$ cat src/rtl/sevenseg_pkg.sv
`default_nettype none
// ============================================================================
//  Module      : sevenseg_pkg
//  Description : Shared constants and types for the 4-digit 7-segment display
//                path: cathode patterns, digit-enable codes, capture FSM
//                state encoding and display timing.
//  Revision    : 1.0 - initial release
// ============================================================================
package sevenseg_pkg;

    // Active-low cathode patterns on seg[6:0] (g..a), decimal point excluded
    localparam logic [6:0] SEG_PAT_0 = 7'h40;
    localparam logic [6:0] SEG_PAT_1 = 7'h79;
    localparam logic [6:0] SEG_PAT_2 = 7'h24;
    localparam logic [6:0] SEG_PAT_3 = 7'h30;
    localparam logic [6:0] SEG_PAT_4 = 7'h19;
    localparam logic [6:0] SEG_PAT_5 = 7'h12;
    localparam logic [6:0] SEG_PAT_6 = 7'h02;
    localparam logic [6:0] SEG_PAT_7 = 7'h78;
    localparam logic [6:0] SEG_PAT_8 = 7'h00;
    localparam logic [6:0] SEG_PAT_9 = 7'h18;

    // One-cold digit enables, most significant digit first
    localparam logic [3:0] DIG_THOUSANDS = 4'b0111;
    localparam logic [3:0] DIG_HUNDREDS  = 4'b1011;
    localparam logic [3:0] DIG_TENS      = 4'b1101;
    localparam logic [3:0] DIG_UNITS     = 4'b1110;
    localparam logic [3:0] DIG_BLANK     = 4'b1111;

    // Driver dwell per digit in 100 MHz clocks
    localparam int SEG_PERIOD_2MS = 200000;

    // Capture FSM: the numeric value of EXPn equals the slot it expects next
    typedef enum logic [1:0] {
        ST_WAIT0 = 2'd0,
        ST_EXP1  = 2'd1,
        ST_EXP2  = 2'd2,
        ST_EXP3  = 2'd3
    } cap_state_t;

    typedef struct packed {
        logic       legal;
        logic [1:0] slot;
    } slot_t;

    // Map a one-cold digit enable to its slot index (0 = thousands)
    function automatic slot_t dig_to_slot(input logic [3:0] dig_code);
        slot_t r;
        r.legal = 1'b1;
        r.slot  = 2'd0;
        case (dig_code)
            DIG_THOUSANDS: r.slot = 2'd0;
            DIG_HUNDREDS:  r.slot = 2'd1;
            DIG_TENS:      r.slot = 2'd2;
            DIG_UNITS:     r.slot = 2'd3;
            default:       r.legal = 1'b0;
        endcase
        return r;
    endfunction

endpackage
`default_nettype wire

$ cat src/rtl/sevenseg_pattern_decode.sv
`default_nettype none
// ============================================================================
//  Module      : sevenseg_pattern_decode
//  Description : Combinational decode of an active-low cathode pattern back to
//                a decimal digit, flagging any pattern that is not 0-9.
//  Revision    : 1.0 - initial release
// ============================================================================
module sevenseg_pattern_decode
    import sevenseg_pkg::*;
(
    input  logic [6:0] i_seg,
    output logic       o_valid,
    output logic [3:0] o_value
);

    // Pattern lookup; anything outside the ten digit glyphs is invalid
    always_comb begin
        o_valid = 1'b1;
        o_value = 4'd0;
        case (i_seg)
            SEG_PAT_0: o_value = 4'd0;
            SEG_PAT_1: o_value = 4'd1;
            SEG_PAT_2: o_value = 4'd2;
            SEG_PAT_3: o_value = 4'd3;
            SEG_PAT_4: o_value = 4'd4;
            SEG_PAT_5: o_value = 4'd5;
            SEG_PAT_6: o_value = 4'd6;
            SEG_PAT_7: o_value = 4'd7;
            SEG_PAT_8: o_value = 4'd8;
            SEG_PAT_9: o_value = 4'd9;
            default:   o_valid = 1'b0;
        endcase
    end

endmodule
`default_nettype wire

$ cat src/rtl/sevenseg_capture.sv
`default_nettype none
// ============================================================================
//  Module      : sevenseg_capture
//  Description : Samples a multiplexed 4-digit 7-segment bus, decodes each
//                digit and reports the complete frame as BCD and binary with a
//                one-cycle valid strobe, plus segment/frame error pulses.
//  Revision    : 1.0 - initial release
// ============================================================================
module sevenseg_capture
    import sevenseg_pkg::*;
#(
    parameter int STABLE_CYCLES  = 16,
    parameter int TIMEOUT_CYCLES = 1000000
)(
    input  logic        clk,
    input  logic        rst_n,
    input  logic [7:0]  seg,
    input  logic [3:0]  dig,
    output logic [15:0] number,
    output logic [15:0] bcd,
    output logic        number_valid,
    output logic        seg_error,
    output logic        frame_error
);

    localparam int SW = $clog2(STABLE_CYCLES);
    localparam int TW = $clog2(TIMEOUT_CYCLES);
    localparam logic [SW-1:0] c_stable_max  = SW'(STABLE_CYCLES - 1);
    localparam logic [SW-1:0] c_stable_pre  = SW'(STABLE_CYCLES - 2);
    localparam logic [TW-1:0] c_timeout_max = TW'(TIMEOUT_CYCLES - 1);
    localparam logic [11:0]   c_sync_idle   = {DIG_BLANK, 8'hFF};

    logic [11:0]      r_sync1, r_sync2;
    logic [SW-1:0]    r_stable_cnt;
    logic [TW-1:0]    r_to_cnt;
    cap_state_t       r_state, w_state_next;
    logic [3:0][3:0]  r_digits;
    logic [3:0]       w_store;
    logic             w_changed, w_sample, w_timeout;
    logic             w_done, w_seg_err, w_frame_err;
    logic             r_done, r_valid, r_seg_err, r_frame_err;
    logic [15:0]      r_number, r_bcd, w_number;
    logic [15:0]      w_th, w_hu, w_te, w_un;
    logic [3:0]       w_dig;
    logic             w_pat_valid;
    logic [3:0]       w_pat_value;
    slot_t            w_slot;
    logic [1:0]       w_last_slot;
    logic             w_unused_dp;

    assign w_dig       = r_sync2[11:8];
    assign w_unused_dp = r_sync2[7];
    assign w_slot      = dig_to_slot(w_dig);
    assign w_last_slot = 2'(r_state) - 2'd1;

    // The change test looks one stage ahead so the counter restarts in the
    // same cycle the new value reaches the second stage
    assign w_changed = (r_sync1 != r_sync2);
    assign w_sample  = !w_changed && (r_stable_cnt == c_stable_pre);
    assign w_timeout = (r_state != ST_WAIT0) && !w_sample && (r_to_cnt == c_timeout_max);

    sevenseg_pattern_decode u_decode (
        .i_seg   (r_sync2[6:0]),
        .o_valid (w_pat_valid),
        .o_value (w_pat_value)
    );

    // Two-flop synchronizer for the asynchronous display bus
    always_ff @(posedge clk) begin
        if (!rst_n) begin
            r_sync1 <= c_sync_idle;
            r_sync2 <= c_sync_idle;
        end else begin
            r_sync1 <= {dig, seg};
            r_sync2 <= r_sync1;
        end
    end

    // Stability counter: restart on change, saturate once the value has settled
    always_ff @(posedge clk) begin
        if (!rst_n || w_changed) begin
            r_stable_cnt <= '0;
        end else if (r_stable_cnt != c_stable_max) begin
            r_stable_cnt <= r_stable_cnt + 1'b1;
        end
    end

    // Inter-sample timeout, only armed while a frame is in progress
    always_ff @(posedge clk) begin
        if (!rst_n || w_sample || w_timeout || r_state == ST_WAIT0) begin
            r_to_cnt <= '0;
        end else begin
            r_to_cnt <= r_to_cnt + 1'b1;
        end
    end

    // FSM state register
    always_ff @(posedge clk) begin
        if (!rst_n) begin
            r_state <= ST_WAIT0;
        end else begin
            r_state <= w_state_next;
        end
    end

    // Frame sequencing: decides which slot to store and which error to raise
    always_comb begin
        w_state_next = r_state;
        w_store      = 4'b0000;
        w_done       = 1'b0;
        w_seg_err    = 1'b0;
        w_frame_err  = 1'b0;
        if (w_sample) begin
            if (w_dig == DIG_BLANK) begin
                w_state_next = r_state;
            end else if (!w_slot.legal) begin
                w_frame_err  = 1'b1;
                w_state_next = ST_WAIT0;
            end else if (!w_pat_valid) begin
                w_seg_err    = 1'b1;
                w_state_next = ST_WAIT0;
            end else if (w_slot.slot == 2'd0) begin
                w_store[0]   = 1'b1;
                w_state_next = ST_EXP1;
            end else if (r_state != ST_WAIT0) begin
                if (w_slot.slot == 2'(r_state)) begin
                    w_store[w_slot.slot] = 1'b1;
                    case (r_state)
                        ST_EXP1: w_state_next = ST_EXP2;
                        ST_EXP2: w_state_next = ST_EXP3;
                        default: begin
                            w_state_next = ST_WAIT0;
                            w_done       = 1'b1;
                        end
                    endcase
                end else if (w_slot.slot == w_last_slot) begin
                    w_store[w_slot.slot] = 1'b1;
                end else begin
                    w_frame_err  = 1'b1;
                    w_state_next = ST_WAIT0;
                end
            end
        end else if (w_timeout) begin
            w_frame_err  = 1'b1;
            w_state_next = ST_WAIT0;
        end
    end

    // Per-slot digit storage, index 0 = thousands
    always_ff @(posedge clk) begin
        if (!rst_n) begin
            r_digits <= '0;
        end else begin
            for (int i = 0; i < 4; i++) begin
                if (w_store[i]) begin
                    r_digits[i] <= w_pat_value;
                end
            end
        end
    end

    // Decimal to binary by constant shift-add: 1000=1024-16-8, 100=64+32+4, 10=8+2
    assign w_th = {12'd0, r_digits[0]};
    assign w_hu = {12'd0, r_digits[1]};
    assign w_te = {12'd0, r_digits[2]};
    assign w_un = {12'd0, r_digits[3]};
    assign w_number = (w_th << 10) - (w_th << 4) - (w_th << 3)
                    + (w_hu << 6) + (w_hu << 5) + (w_hu << 2)
                    + (w_te << 3) + (w_te << 1) + w_un;

    // Output stage: result registered the cycle after completion, strobe after that
    always_ff @(posedge clk) begin
        if (!rst_n) begin
            r_done      <= 1'b0;
            r_valid     <= 1'b0;
            r_seg_err   <= 1'b0;
            r_frame_err <= 1'b0;
            r_number    <= '0;
            r_bcd       <= '0;
        end else begin
            r_done      <= w_done;
            r_valid     <= r_done;
            r_seg_err   <= w_seg_err;
            r_frame_err <= w_frame_err;
            if (r_done) begin
                r_number <= w_number;
                r_bcd    <= {r_digits[0], r_digits[1], r_digits[2], r_digits[3]};
            end
        end
    end

    assign number       = r_number;
    assign bcd          = r_bcd;
    assign number_valid = r_valid;
    assign seg_error    = r_seg_err;
    assign frame_error  = r_frame_err;

endmodule
`default_nettype wire

$ cat config.mk
export PLATFORM = ihp-sg13g2
export DESIGN_NAME = sevenseg_capture
export DESIGN_NICKNAME = d
export VERILOG_FILES = /design/src/rtl/sevenseg_pkg.sv /design/src/rtl/sevenseg_pattern_decode.sv /design/src/rtl/sevenseg_capture.sv
export SDC_FILE = /design/constraint.sdc
export NUM_CORES = 1
export LEC_CHECK = 0
export ABC_CLOCK_PERIOD_IN_PS = 2400
export BUFFER_PORTS_ARGS = -buffer_cell sg13g2_buf_2
export CORE_MARGIN = 25
export CORE_UTILIZATION = 60
export CTS_CLUSTER_SIZE = 8
export DETAILED_ROUTE_END_ITERATION = 6
export HOLD_SLACK_MARGIN = 0.12
export PLACE_DENSITY_LB_ADDON = 0.2
export SLEW_MARGIN = 15
export SYNTH_ARGS = -nofsm -noshare
export SYNTH_HDL_FRONTEND = slang
export SYNTH_SLANG_ARGS = --single-unit
$ cat constraint.sdc
create_clock -name clk -period 2.4 [get_ports clk]
set_input_delay 0.48 -clock clk [delete_from_list [all_inputs] [get_ports clk]]
set_output_delay 0.48 -clock clk [all_outputs]
set_load 0.01 [all_outputs]
==> results.tsv, run 1 <==
metric	value	unit
total power	3.28	mW
Worst R2R End	number[12]	
final setup vio count	0	
Netlist cell types	36	
H-tree depth	4	
Metal2 WL	12100	microns
R2R setup slack	0.06	ns
Seq. cell area	4910	sq um
unrepaired setup endpoints after global routing	yes	
internal power	2.79	mW
Leak	405	nW
minimum hold slack	0.284	ns
WHS Path Cells	1	
ys flop type	dfrbpq_1	
CTS clk-pin slew, worst paths	0.04	ns
Hold WC Path Type	reg -> reg	
# Max-Cap Violations	0	
hpwl dp	16200	microns
Via Count	5643	
DR vias/cell	5.78	
Layout Nets	981	
Placed Cells	917	
die area	35400	sq um
row cnt	36	
r2r startpoint	r_digits[4]	
tap cells	0	
Metal3 wire len	7840	microns
Non-Filler Instances	977	
YS warnings	1	
Final Max Tran Viols	0	
fmax	427	MHz
initial core utilization	61.2	%
IR drop worst, VDD	0.00837	V
Switch Pwr	0.489	mW
first-pass GRT wire length	33300	microns
DR WL Metal4	1080	microns
Tcrit/Tclk final	97.6	%
Chip Height	188	microns
Synth Instances	778	
most frequent cells in the layout	100 x tiehi, 96 x dfrbpq_1, 91 x nand2_1, 89 x nor2_1, 84 x buf_1	
Worst Path Max Fanout	6	
antenna cells	0	
CP arrival	2.56	ns
CTS tree	done	
PortBufs	47	
Critical Path RT	2.62	ns
RePlAce Congestion	0.484	
Num CTS Buffers	17	
Crit. End Element	flop	
area of the multi-input gates	5780	sq um
worst setup path end	number[12]	
Die X	188	microns
mean post-synth cell area	14.7	sq um
worst slew pin tran	0.332	ns
largest net degree at the start of global routing	17	
filler instances	939	
Mapped Area	11400	sq um
Synth-to-Final Area Change	14.6	%
grt ovf	0	
Switching Share	14.9	%
clk sinks	100	
overall routed net length	21000	microns
clock skew	0.00697	ns
DR WL/cell	21.5	microns
share of total power in the clock network	28.7	%
DR top layer	Metal4	
GRT Util Overall	7.84	%
max-fanout violation count	1	
Worst Setup SP	r_digits[4]	
failing checks	fanout limit	
Hold Violations, Final	0	
1st-iter DRT viols	323	
status	finished with violations	
DR pass1 iterations	4	
worst r2r path cells	14	
combinational cell fraction of total power	2.9	%
CP Class	reg -> reg	
relative slew slack	86.8	%
clock latency on the worst-skew pair	0.34	ns
most common cell after layout, fill and taps aside	tiehi	
# DRC	0	
minimum clock period	2.34	ns
post-synthesis sequential area ratio	42.8	%
CP Launch Type	flop	
CTS Buffer Depth	2	
Final ANT Viol Nets	0	
share of cells above drive strength 1	8.70	%
Root Buffer	buf_4	
area of the core	18700	sq um
I/O Pins	49	
vias in the first global route	5329	
#FFs+latches synth	100	
Reg power frac	68.5	%
antenna violations before repair	0	
Power Density	250	nW/um^2
## per-stage QoR
step           setup slack, ns  util (%)  area, sq um  TNS [ns]
4_1_cts                 0.0337      68.7        12800         0
5_1_grt                 -0.130      70.1        13100    -0.321
3_3_place_gp             0.193      66.2        12400         0
3_5_place_dp            0.0976      66.2        12400         0
6_report                0.0572      70.1        13100         0
2_1_floorplan            0.313         -        12200         0
## cells by family (layout without fill, tap and decap cells)
kind of cell | after synthesis | after routing | synth area share (%)
AND/OR/NAND/NOR | 358 | 358 | 26.5
AO/OA/AOI/OAI | 133 | 133 | 11.6
flip-flops | 100 | 100 | 42.8
buffers and inverters | 91 | 191 | 6.76
XOR/XNOR | 84 | 84 | 10.7
multiplexers | 10 | 10 | 1.59
other | 2 | 101 | 0.127
## sequential cells by signal (all words and copies together) (netlist names)
name	flops
r_done	1
r_digits	16
seg_error	1
r_stable_cnt	4
r_sync1	12
r_state	2
frame_error	1
number_valid	1
r_sync2	12
bcd	15
r_to_cnt	20
number	15
## worst min path at each step
stage                     startpoint    endpoint  slack [ns]
final                     r_sync1[4]  r_sync2[4]        0.28
after global routing          seg[7]  r_sync1[7]        0.25
after CTS                     seg[7]  r_sync1[7]        0.27
after detailed placement  r_sync1[5]  r_sync2[5]        0.28
after global placement    r_sync1[5]  r_sync2[5]        0.28
after floorplan           r_sync1[0]  r_sync2[0]        0.27
## routing by layer
metal   up-vias  track usage [%]
Metal4        0            0.173
Metal5        -                0
Metal3      191             10.5
Metal1     2936                -
Metal2     2516             22.0
## Yosys cell counts, types with 2 or more instances
master	n	share of area (%)
dfrbpq_1	100	43
mux2_1	10	1.6
xor2_1	33	4.2
buf_2	8	0.63
o21ai_1	37	2.9
or2_1	12	0.95
inv_1	25	1.2
nand2b_1	44	3.5
buf_8	6	1.2
xnor2_1	51	6.5
nand4_1	7	0.67
nor2_1	91	5.8
nor4_1	14	1.3
a21oi_1	61	4.8
a221oi_1	9	1.1
and3_1	4	0.44
and4_1	2	0.25
buf_1	50	3.2
and2_1	12	0.95
a21oi_2	3	0.38
nor2b_1	23	1.8
nor3_2	2	0.29
a21o_1	5	0.56
or3_1	4	0.44
a22oi_1	18	1.7
nand2_1	91	5.8
nor3_1	30	2.4
nand3_1	18	1.4
## critical path, cell delays in order, from the launching register on
cell,delay [ns]
dfrbpq_1,0.23
or2_2,0.19
xnor2_1,0.17
xnor2_1,0.14
xnor2_1,0.16
mux2_1,0.21
o21ai_1,0.15
o21ai_1,0.12
a22oi_1,0.13
or3_1,0.17
nand3_1,0.10
nand3_1,0.10
buf_1,0.09
mux2_1,0.17
a21oi_2,0.07
## timing repair
item | CTS | global route
setup buffers | 0 | 31
hold buffers | 0 | 0
setup endpoints to repair | 0 | 10
resized for setup | 0 | 12
hold endpoints to repair | 0 | 0
## power by group through the flow
stage / Combinational [mW] / Sequential [mW] / Clock, mW
after floorplan: 0.0738 / 2.26 / 0
after detailed placement: 0.0887 / 2.27 / 0
after global placement: 0.0861 / 2.27 / 0
after global routing: 0.106 / 2.24 / 1.03
after CTS: 0.0893 / 2.24 / 0.965
final: 0.0936 / 2.24 / 0.939
## area by class of cell
cell class,instances,area share [%]
multi-input cells,585,44.1
clock buffers,17,2.99
clock inverters,12,0.499
flip-flops and latches,100,37.5
inverters,25,1.04
repair buffers,137,8.32
tie cells,101,5.60
Power figures use the tool's default switching activity.
==> run 2, diff against run 1 <==
ABC_CLOCK_PERIOD_IN_PS = 1920   (was 2400)
CORE_UTILIZATION = 55   (was 60)
clock period = 1.92 ns   (was 2.4 ns; I/O delays follow)
==> run 2 against run 1 <==
Compared with the run above: the flow finishes with violations (fanout limit, setup timing); via count increased by 6.4%; first-iteration DRC count up 11%; critical path depth grew 1; die area is 6.6% higher; critical path type unchanged; non-clock buffer count grew 88; power grew 48%; cell count up 9.0%; sequential power grew 25%; flip-flop and latch count unchanged.
==> results.tsv, run 2 (synthesis results as in run 1) <==
metric	value	unit	change
minimum hold slack	0.248	ns	-0.0368 ns
clock latency on the worst-skew pair	0.30	ns	-0.04 ns
Placed Cells	1002		+9.3%
DR vias/cell	5.64		-2.4%
overall routed net length	22900	microns	+8.9%
Final Max Tran Viols	0		unchanged
failing checks	fanout limit, setup timing		
share of cells above drive strength 1	11.4	%	+2.7 points
max-fanout violation count	1		unchanged
Leak	442	nW	+9.3%
GRT Util Overall	8.20	%	+0.36 points
Critical Path RT	2.09	ns	-0.53 ns
CTS tree	done		
Tcrit/Tclk final	118	%	+20 points
Die X	194	microns	+3.3%
DR pass1 iterations	4		unchanged
most common cell after layout, fill and taps aside	buf_1		
CTS hold repair buffers	0		unchanged
tap cells	0		unchanged
grt ovf	0		unchanged
unrepaired setup endpoints after global routing	yes		
status	finished with violations		
largest net degree at the start of global routing	17		unchanged
RePlAce Congestion	0.500		+3.3%
PortBufs	47		unchanged
Num CTS Buffers	17		unchanged
final core occ	70.9	%	+0.82 points
Crit. End Element	flop		
Power Density	340	nW/um^2	+36%
Hold WC Path Type	in -> reg		
antenna violations before repair	0		unchanged
# Max-Cap Violations	0		unchanged
total power	4.84	mW	+48%
CP Launch Type	flop		
hpwl dp	17200	microns	+6.3%
area of the core	20100	sq um	+7.4%
clock skew	0.00465	ns	-0.00232 ns
Reg with most FFs	r_to_cnt		
Layout Nets	1069		+9.0%
CP Class	reg -> reg		
post-route setup slack	-0.343	ns	-0.400 ns
CTS Buffer Depth	2		unchanged
largest registers	r_to_cnt: 20 flops, r_digits: 16 flops		
row cnt	37		+2.8%
Root Buffer	buf_8		
worst slew pin tran	0.482	ns	+0.150 ns
minimum clock period	2.26	ns	-0.0796 ns
IR drop worst, VDD	0.0369	V	+340%
Chip Height	194	microns	+3.3%
CP arrival	2.44	ns	-0.12 ns
Non-Filler Instances	1065		+9.0%
H-tree depth	4		unchanged
Synth-to-Final Area Change	24.5	%	
die area	37700	sq um	+6.6%
first-pass GRT wire length	36400	microns	+9.4%
initial core utilization	57.0	%	-4.2 points
clk sinks	100		unchanged
CTS clk-pin slew, worst paths	0.03	ns	about the same
Final ANT Viol Nets	0		unchanged
fmax	442	MHz	+3.5%
# DRC	0		unchanged
relative slew slack	80.8	%	-6.0 points
final setup vio count	10		+10
max FFs per register	20		unchanged
Worst Path Max Fanout	3		-3
1st-iter DRT viols	357		+11%
I/O Pins	49		unchanged
most frequent cells in the layout	154 x buf_1, 100 x tiehi, 93 x dfrbpq_1, 88 x nor2_1, 87 x nand2_1		
Via Count	6002		+6.4%
vias in the first global route	5921		+11%
antenna cells	0		unchanged
DR WL/cell	21.5	microns	about the same
Hold Violations, Final	0		unchanged
==> run 2: where the power goes <==
part / switching, mW / total [mW] / internal, mW
Combinational: 0.0757 / 0.122 / 0.0458
Sequential: 0.0138 / 2.81 / 2.80
Clock: 0.647 / 1.91 / 1.27
Total: 0.736 / 4.84 / 4.11
==> run 2: cell type report <==
type	count	area (sq um)
fillers	970	5830
repair buffers	225	1780
clock inverters	12	65.3
multi-input cells	585	5860
flip-flops and latches	100	4910
clock buffers	17	749
tie cells	101	733
inverters	25	136
==> run 2: final timing paths <==
kind | start | to | slack (ns) | cells past startpoint
max | r_digits[10] | number[12] | -0.34 | 15
min | dig[1] | r_sync1[9] | 0.25 | 2
max reg2reg | r_digits[10] | number[12] | -0.34 | 15
min reg2reg | r_sync1[5] | r_sync2[5] | 0.29 | 1
==> run 2: layer usage <==
| layer | global-route usage (%) | vias up | wire (microns) |
|---|---|---|---|
| Metal5 | 0 | - | 9 |
| Metal4 | 0.598 | 4 | 1410 |
| Metal3 | 11.3 | 234 | 8710 |
| Metal2 | 22.2 | 2648 | 12800 |
| Metal1 | - | 3116 | - |
==> run 2: stage by stage <==
stage,cell area (sq um),worst slack (ns),TNS (ns)
3_5_place_dp,13000,-0.240,-1.58
4_1_cts,14100,-0.178,-1.55
5_1_grt,14200,-0.429,-3.70
2_1_floorplan,12200,-0.154,-0.594
3_3_place_gp,13000,-0.140,-0.695
6_report,14200,-0.343,-2.57
==> run 2: repair_timing <==
action                     in CTS  in global routing
resized for setup               8                 28
setup buffers                  27                 17
setup endpoints to repair       9                 16
pin swaps                      15                 41
==> run 2: worst max-delay path, stage by stage, from the launching register on <==
cell	delay, ns
dfrbpq_2	0.19
xor2_1	0.16
xnor2_1	0.21
xnor2_1	0.16
xnor2_1	0.16
mux2_1	0.20
o21ai_1	0.15
o21ai_1	0.11
buf_1	0.10
or2_1	0.15
nand2_2	0.06
nand3_1	0.09
nand3_1	0.08
buf_1	0.09
mux2_1	0.17
a21oi_2	0.06
==> run 3, diff against run 2 <==
PLACE_DENSITY = 0.79   (was unset)
PLACE_DENSITY_LB_ADDON = unset   (was 0.2)
==> run 3 against run 2 <==
Compared with the run above: the run still ends with fanout limit, setup timing unresolved; register-to-register slack improved by 0.05 ns; maximum frequency grew 2.4%; clock skew about the same; flip-flop and latch count is the same; combinational power down 3%; design area about the same; die area stayed put; non-clock buffer count decreased by 2; hold slack lost 0.0053 ns; first-iteration DRC count is 19% higher; critical endpoint is now number[13]; largest cell class unchanged; largest power group unchanged.
==> results.tsv, run 3 (synthesis results as in run 1) <==
metric	value	unit	change
Worst Path Max Fanout	5		+2
first-pass GRT wire length	35700	microns	-2.0%
DR WL/cell	20.9	microns	-2.6%
clk sinks	100		unchanged
tap cells	0		unchanged
Tcrit/Tclk final	115	%	-2.7 points
filler instances	946		-2.5%
global routing usage on Metal4	0.299	%	-0.30 points
minimum clock period	2.21	ns	-0.0522 ns
post-route setup slack	-0.291	ns	+0.0522 ns
largest registers	r_to_cnt: 20 flops, r_digits: 16 flops		
CTS hold repair buffers	0		unchanged
overall routed net length	22300	microns	-2.8%
dpl cell area	13000	sq um	about the same
worst r2r path cells	16		+1
minimum hold slack	0.242	ns	-0.00526 ns
Reg with most FFs	r_to_cnt		
Via Count	5858		-2.4%
# DRC	0		unchanged
most common cell after layout, fill and taps aside	buf_1		
CTS tree	done		
Metal3 usage	10.8	%	-0.54 points
CTS Buffer Depth	2		unchanged
internal power	4.11	mW	about the same
Hold WC Path Type	in -> reg		
Switching Share	14.9	%	-0.27 points
area of the core	20100	sq um	unchanged
CTS clk-pin slew, worst paths	0.03	ns	about the same
Critical Path RT	2.09	ns	about the same
PortBufs	47		unchanged
R2R setup slack	-0.29	ns	+0.05 ns
1st-iter DRT viols	424		+19%
Crit. End Element	flop		
DR pass1 iterations	5		+1
vias in the first global route	5722		-3.4%
Power Density	339	nW/um^2	-0.37%
antenna cells	0		unchanged
share of cells above drive strength 1	10.9	%	-0.45 points
combinational cell fraction of total power	2.4	%	about the same
CP arrival	2.38	ns	-0.06 ns
largest net degree at the start of global routing	17		unchanged
initial core utilization	57.0	%	unchanged
WHS Path Cells	2		unchanged
clock latency on the worst-skew pair	0.30	ns	about the same
Hold Violations, Final	0		unchanged
fmax	452	MHz	+2.4%
Leak	448	nW	+1.2%
worst slew pin tran	0.411	ns	-0.0713 ns
I/O Pins	49		unchanged
most frequent cells in the layout	156 x buf_1, 100 x tiehi, 91 x dfrbpq_1, 88 x nor2_1, 87 x nand2_1		
clock skew	0.00432	ns	-0.000322 ns
fin area	14200	sq um	about the same
Chip Height	194	microns	unchanged
grt ovf	0		unchanged
r2r startpoint	r_digits[9]		
Switch Pwr	0.721	mW	-2.1%
Final Max Tran Viols	0		unchanged
Hold Crit Start	seg[5]		
Worst Hold End	r_sync1[5]		
Metal2 usage	22.7	%	+0.51 points
Die X	194	microns	unchanged
failing checks	fanout limit, setup timing		
Root Buffer	buf_8		
hpwl dp	16300	microns	-5.5%
H-tree depth	4		unchanged
max FFs per register	20		unchanged
final setup vio count	9		-1
RePlAce Congestion	0.490		-2.1%
# Max-Cap Violations	0		unchanged
grt peak-use layer	Metal2		
GRT Util Overall	8.09	%	-0.11 points
CP Launch Type	flop		
DR vias/cell	5.51		-2.2%
share of total power in the clock network	39.3	%	-0.2 points
unrepaired setup endpoints after global routing	yes		
Num CTS Buffers	17		unchanged
Final ANT Viol Nets	0		unchanged
status	finished with violations		
die area	37700	sq um	unchanged
IR drop worst, VDD	0.00543	V	-85%
antenna violations before repair	0		unchanged
Layout Nets	1067		-0.19%
Worst R2R End	number[13]		
Reg power frac	58.2	%	+0.2 points
CP Class	reg -> reg		
relative slew slack	83.6	%	+2.8 points
row cnt	37		unchanged
max-fanout violation count	1		unchanged
Synth-to-Final Area Change	24.6	%	about the same
==> run 3: cell count changes in the layout (fill, tap and decap cells not counted), sizes merged <==
cell / delta
buf: -2
==> run 3: final cells by class <==
| type | count | area [sq um] | area share, % |
|---|---|---|---|
| multi-input combinational | 585 | 5840 | 41.0 |
| sequential | 100 | 4920 | 34.5 |
| inverter | 25 | 136 | 0.955 |
| clock buffer | 17 | 749 | 5.26 |
| timing repair buffer | 223 | 1810 | 12.7 |
| clock inverter | 12 | 65.3 | 0.458 |
| tie | 101 | 733 | 5.14 |
==> run 3: critical path, cell delays in order, from the launching register on <==
cell and delay [ns]:
dfrbpq_2 0.20, or2_2 0.17, xnor2_1 0.14, buf_1 0.11, buf_1 0.08, nor4_2 0.14
nor4_2 0.09, nor3_2 0.09, o21ai_1 0.10, o21ai_1 0.08, a22oi_1 0.13, or3_1 0.20
buf_8 0.11, a21oi_2 0.11, nand2b_1 0.10, nand4_1 0.12, a21oi_1 0.11
==> run 3: per-layer routing <==
layer,vias to the layer above,wire [microns]
Metal1,3121,-
Metal2,2536,12900
Metal3,195,8080
Metal4,6,1230
Metal5,-,22
==> run 3: stage by stage <==
| stage | TNS (ns) | power, mW | util [%] | setup WS, ns | cells |
|---|---|---|---|---|---|
| after CTS | -1.88 | 4.86 | 70.4 | -0.228 | 1062 |
| after global placement | -0.391 | 2.94 | 64.9 | -0.0949 | 999 |
| final | -2.01 | 4.83 | 71.0 | -0.291 | 1063 |
| after global routing | -3.32 | 4.95 | 71.0 | -0.433 | 1063 |
| after detailed placement | -1.17 | 2.95 | 64.9 | -0.227 | 999 |
| after floorplan | -0.594 | 2.92 | - | -0.154 | 877 |
==> run 3: timing repair <==
action	CTS	global route
resized for setup	9	24
pin swaps	21	48
setup buffers	35	14
endpoints found under the setup margin	8	16
endpoints found under the hold margin	0	0
==> run 3: power by group through the flow <==
stage          Combinational [mW]  Clock (mW)  Sequential, mW
2_1_floorplan              0.0922           0            2.83
3_3_place_gp                0.108           0            2.83
3_5_place_dp                0.110           0            2.84
4_1_cts                     0.112        1.93            2.81
5_1_grt                     0.133        2.01            2.81
6_report                    0.118        1.90            2.81
==> run 3: worst max-delay path by stage <==
| stage | startpoint | end | slack (ns) | depth (start not counted) |
|---|---|---|---|---|
| 4_1_cts | r_digits[1] | number[10] | -0.23 | 15 |
| 3_3_place_gp | r_digits[9] | number[14] | -0.09 | 13 |
| 2_1_floorplan | r_digits[9] | number[14] | -0.15 | 16 |
| 5_1_grt | r_digits[2] | number[13] | -0.43 | 16 |
| 3_5_place_dp | r_digits[6] | number[14] | -0.23 | 14 |
| 6_report | r_digits[9] | number[13] | -0.29 | 16 |
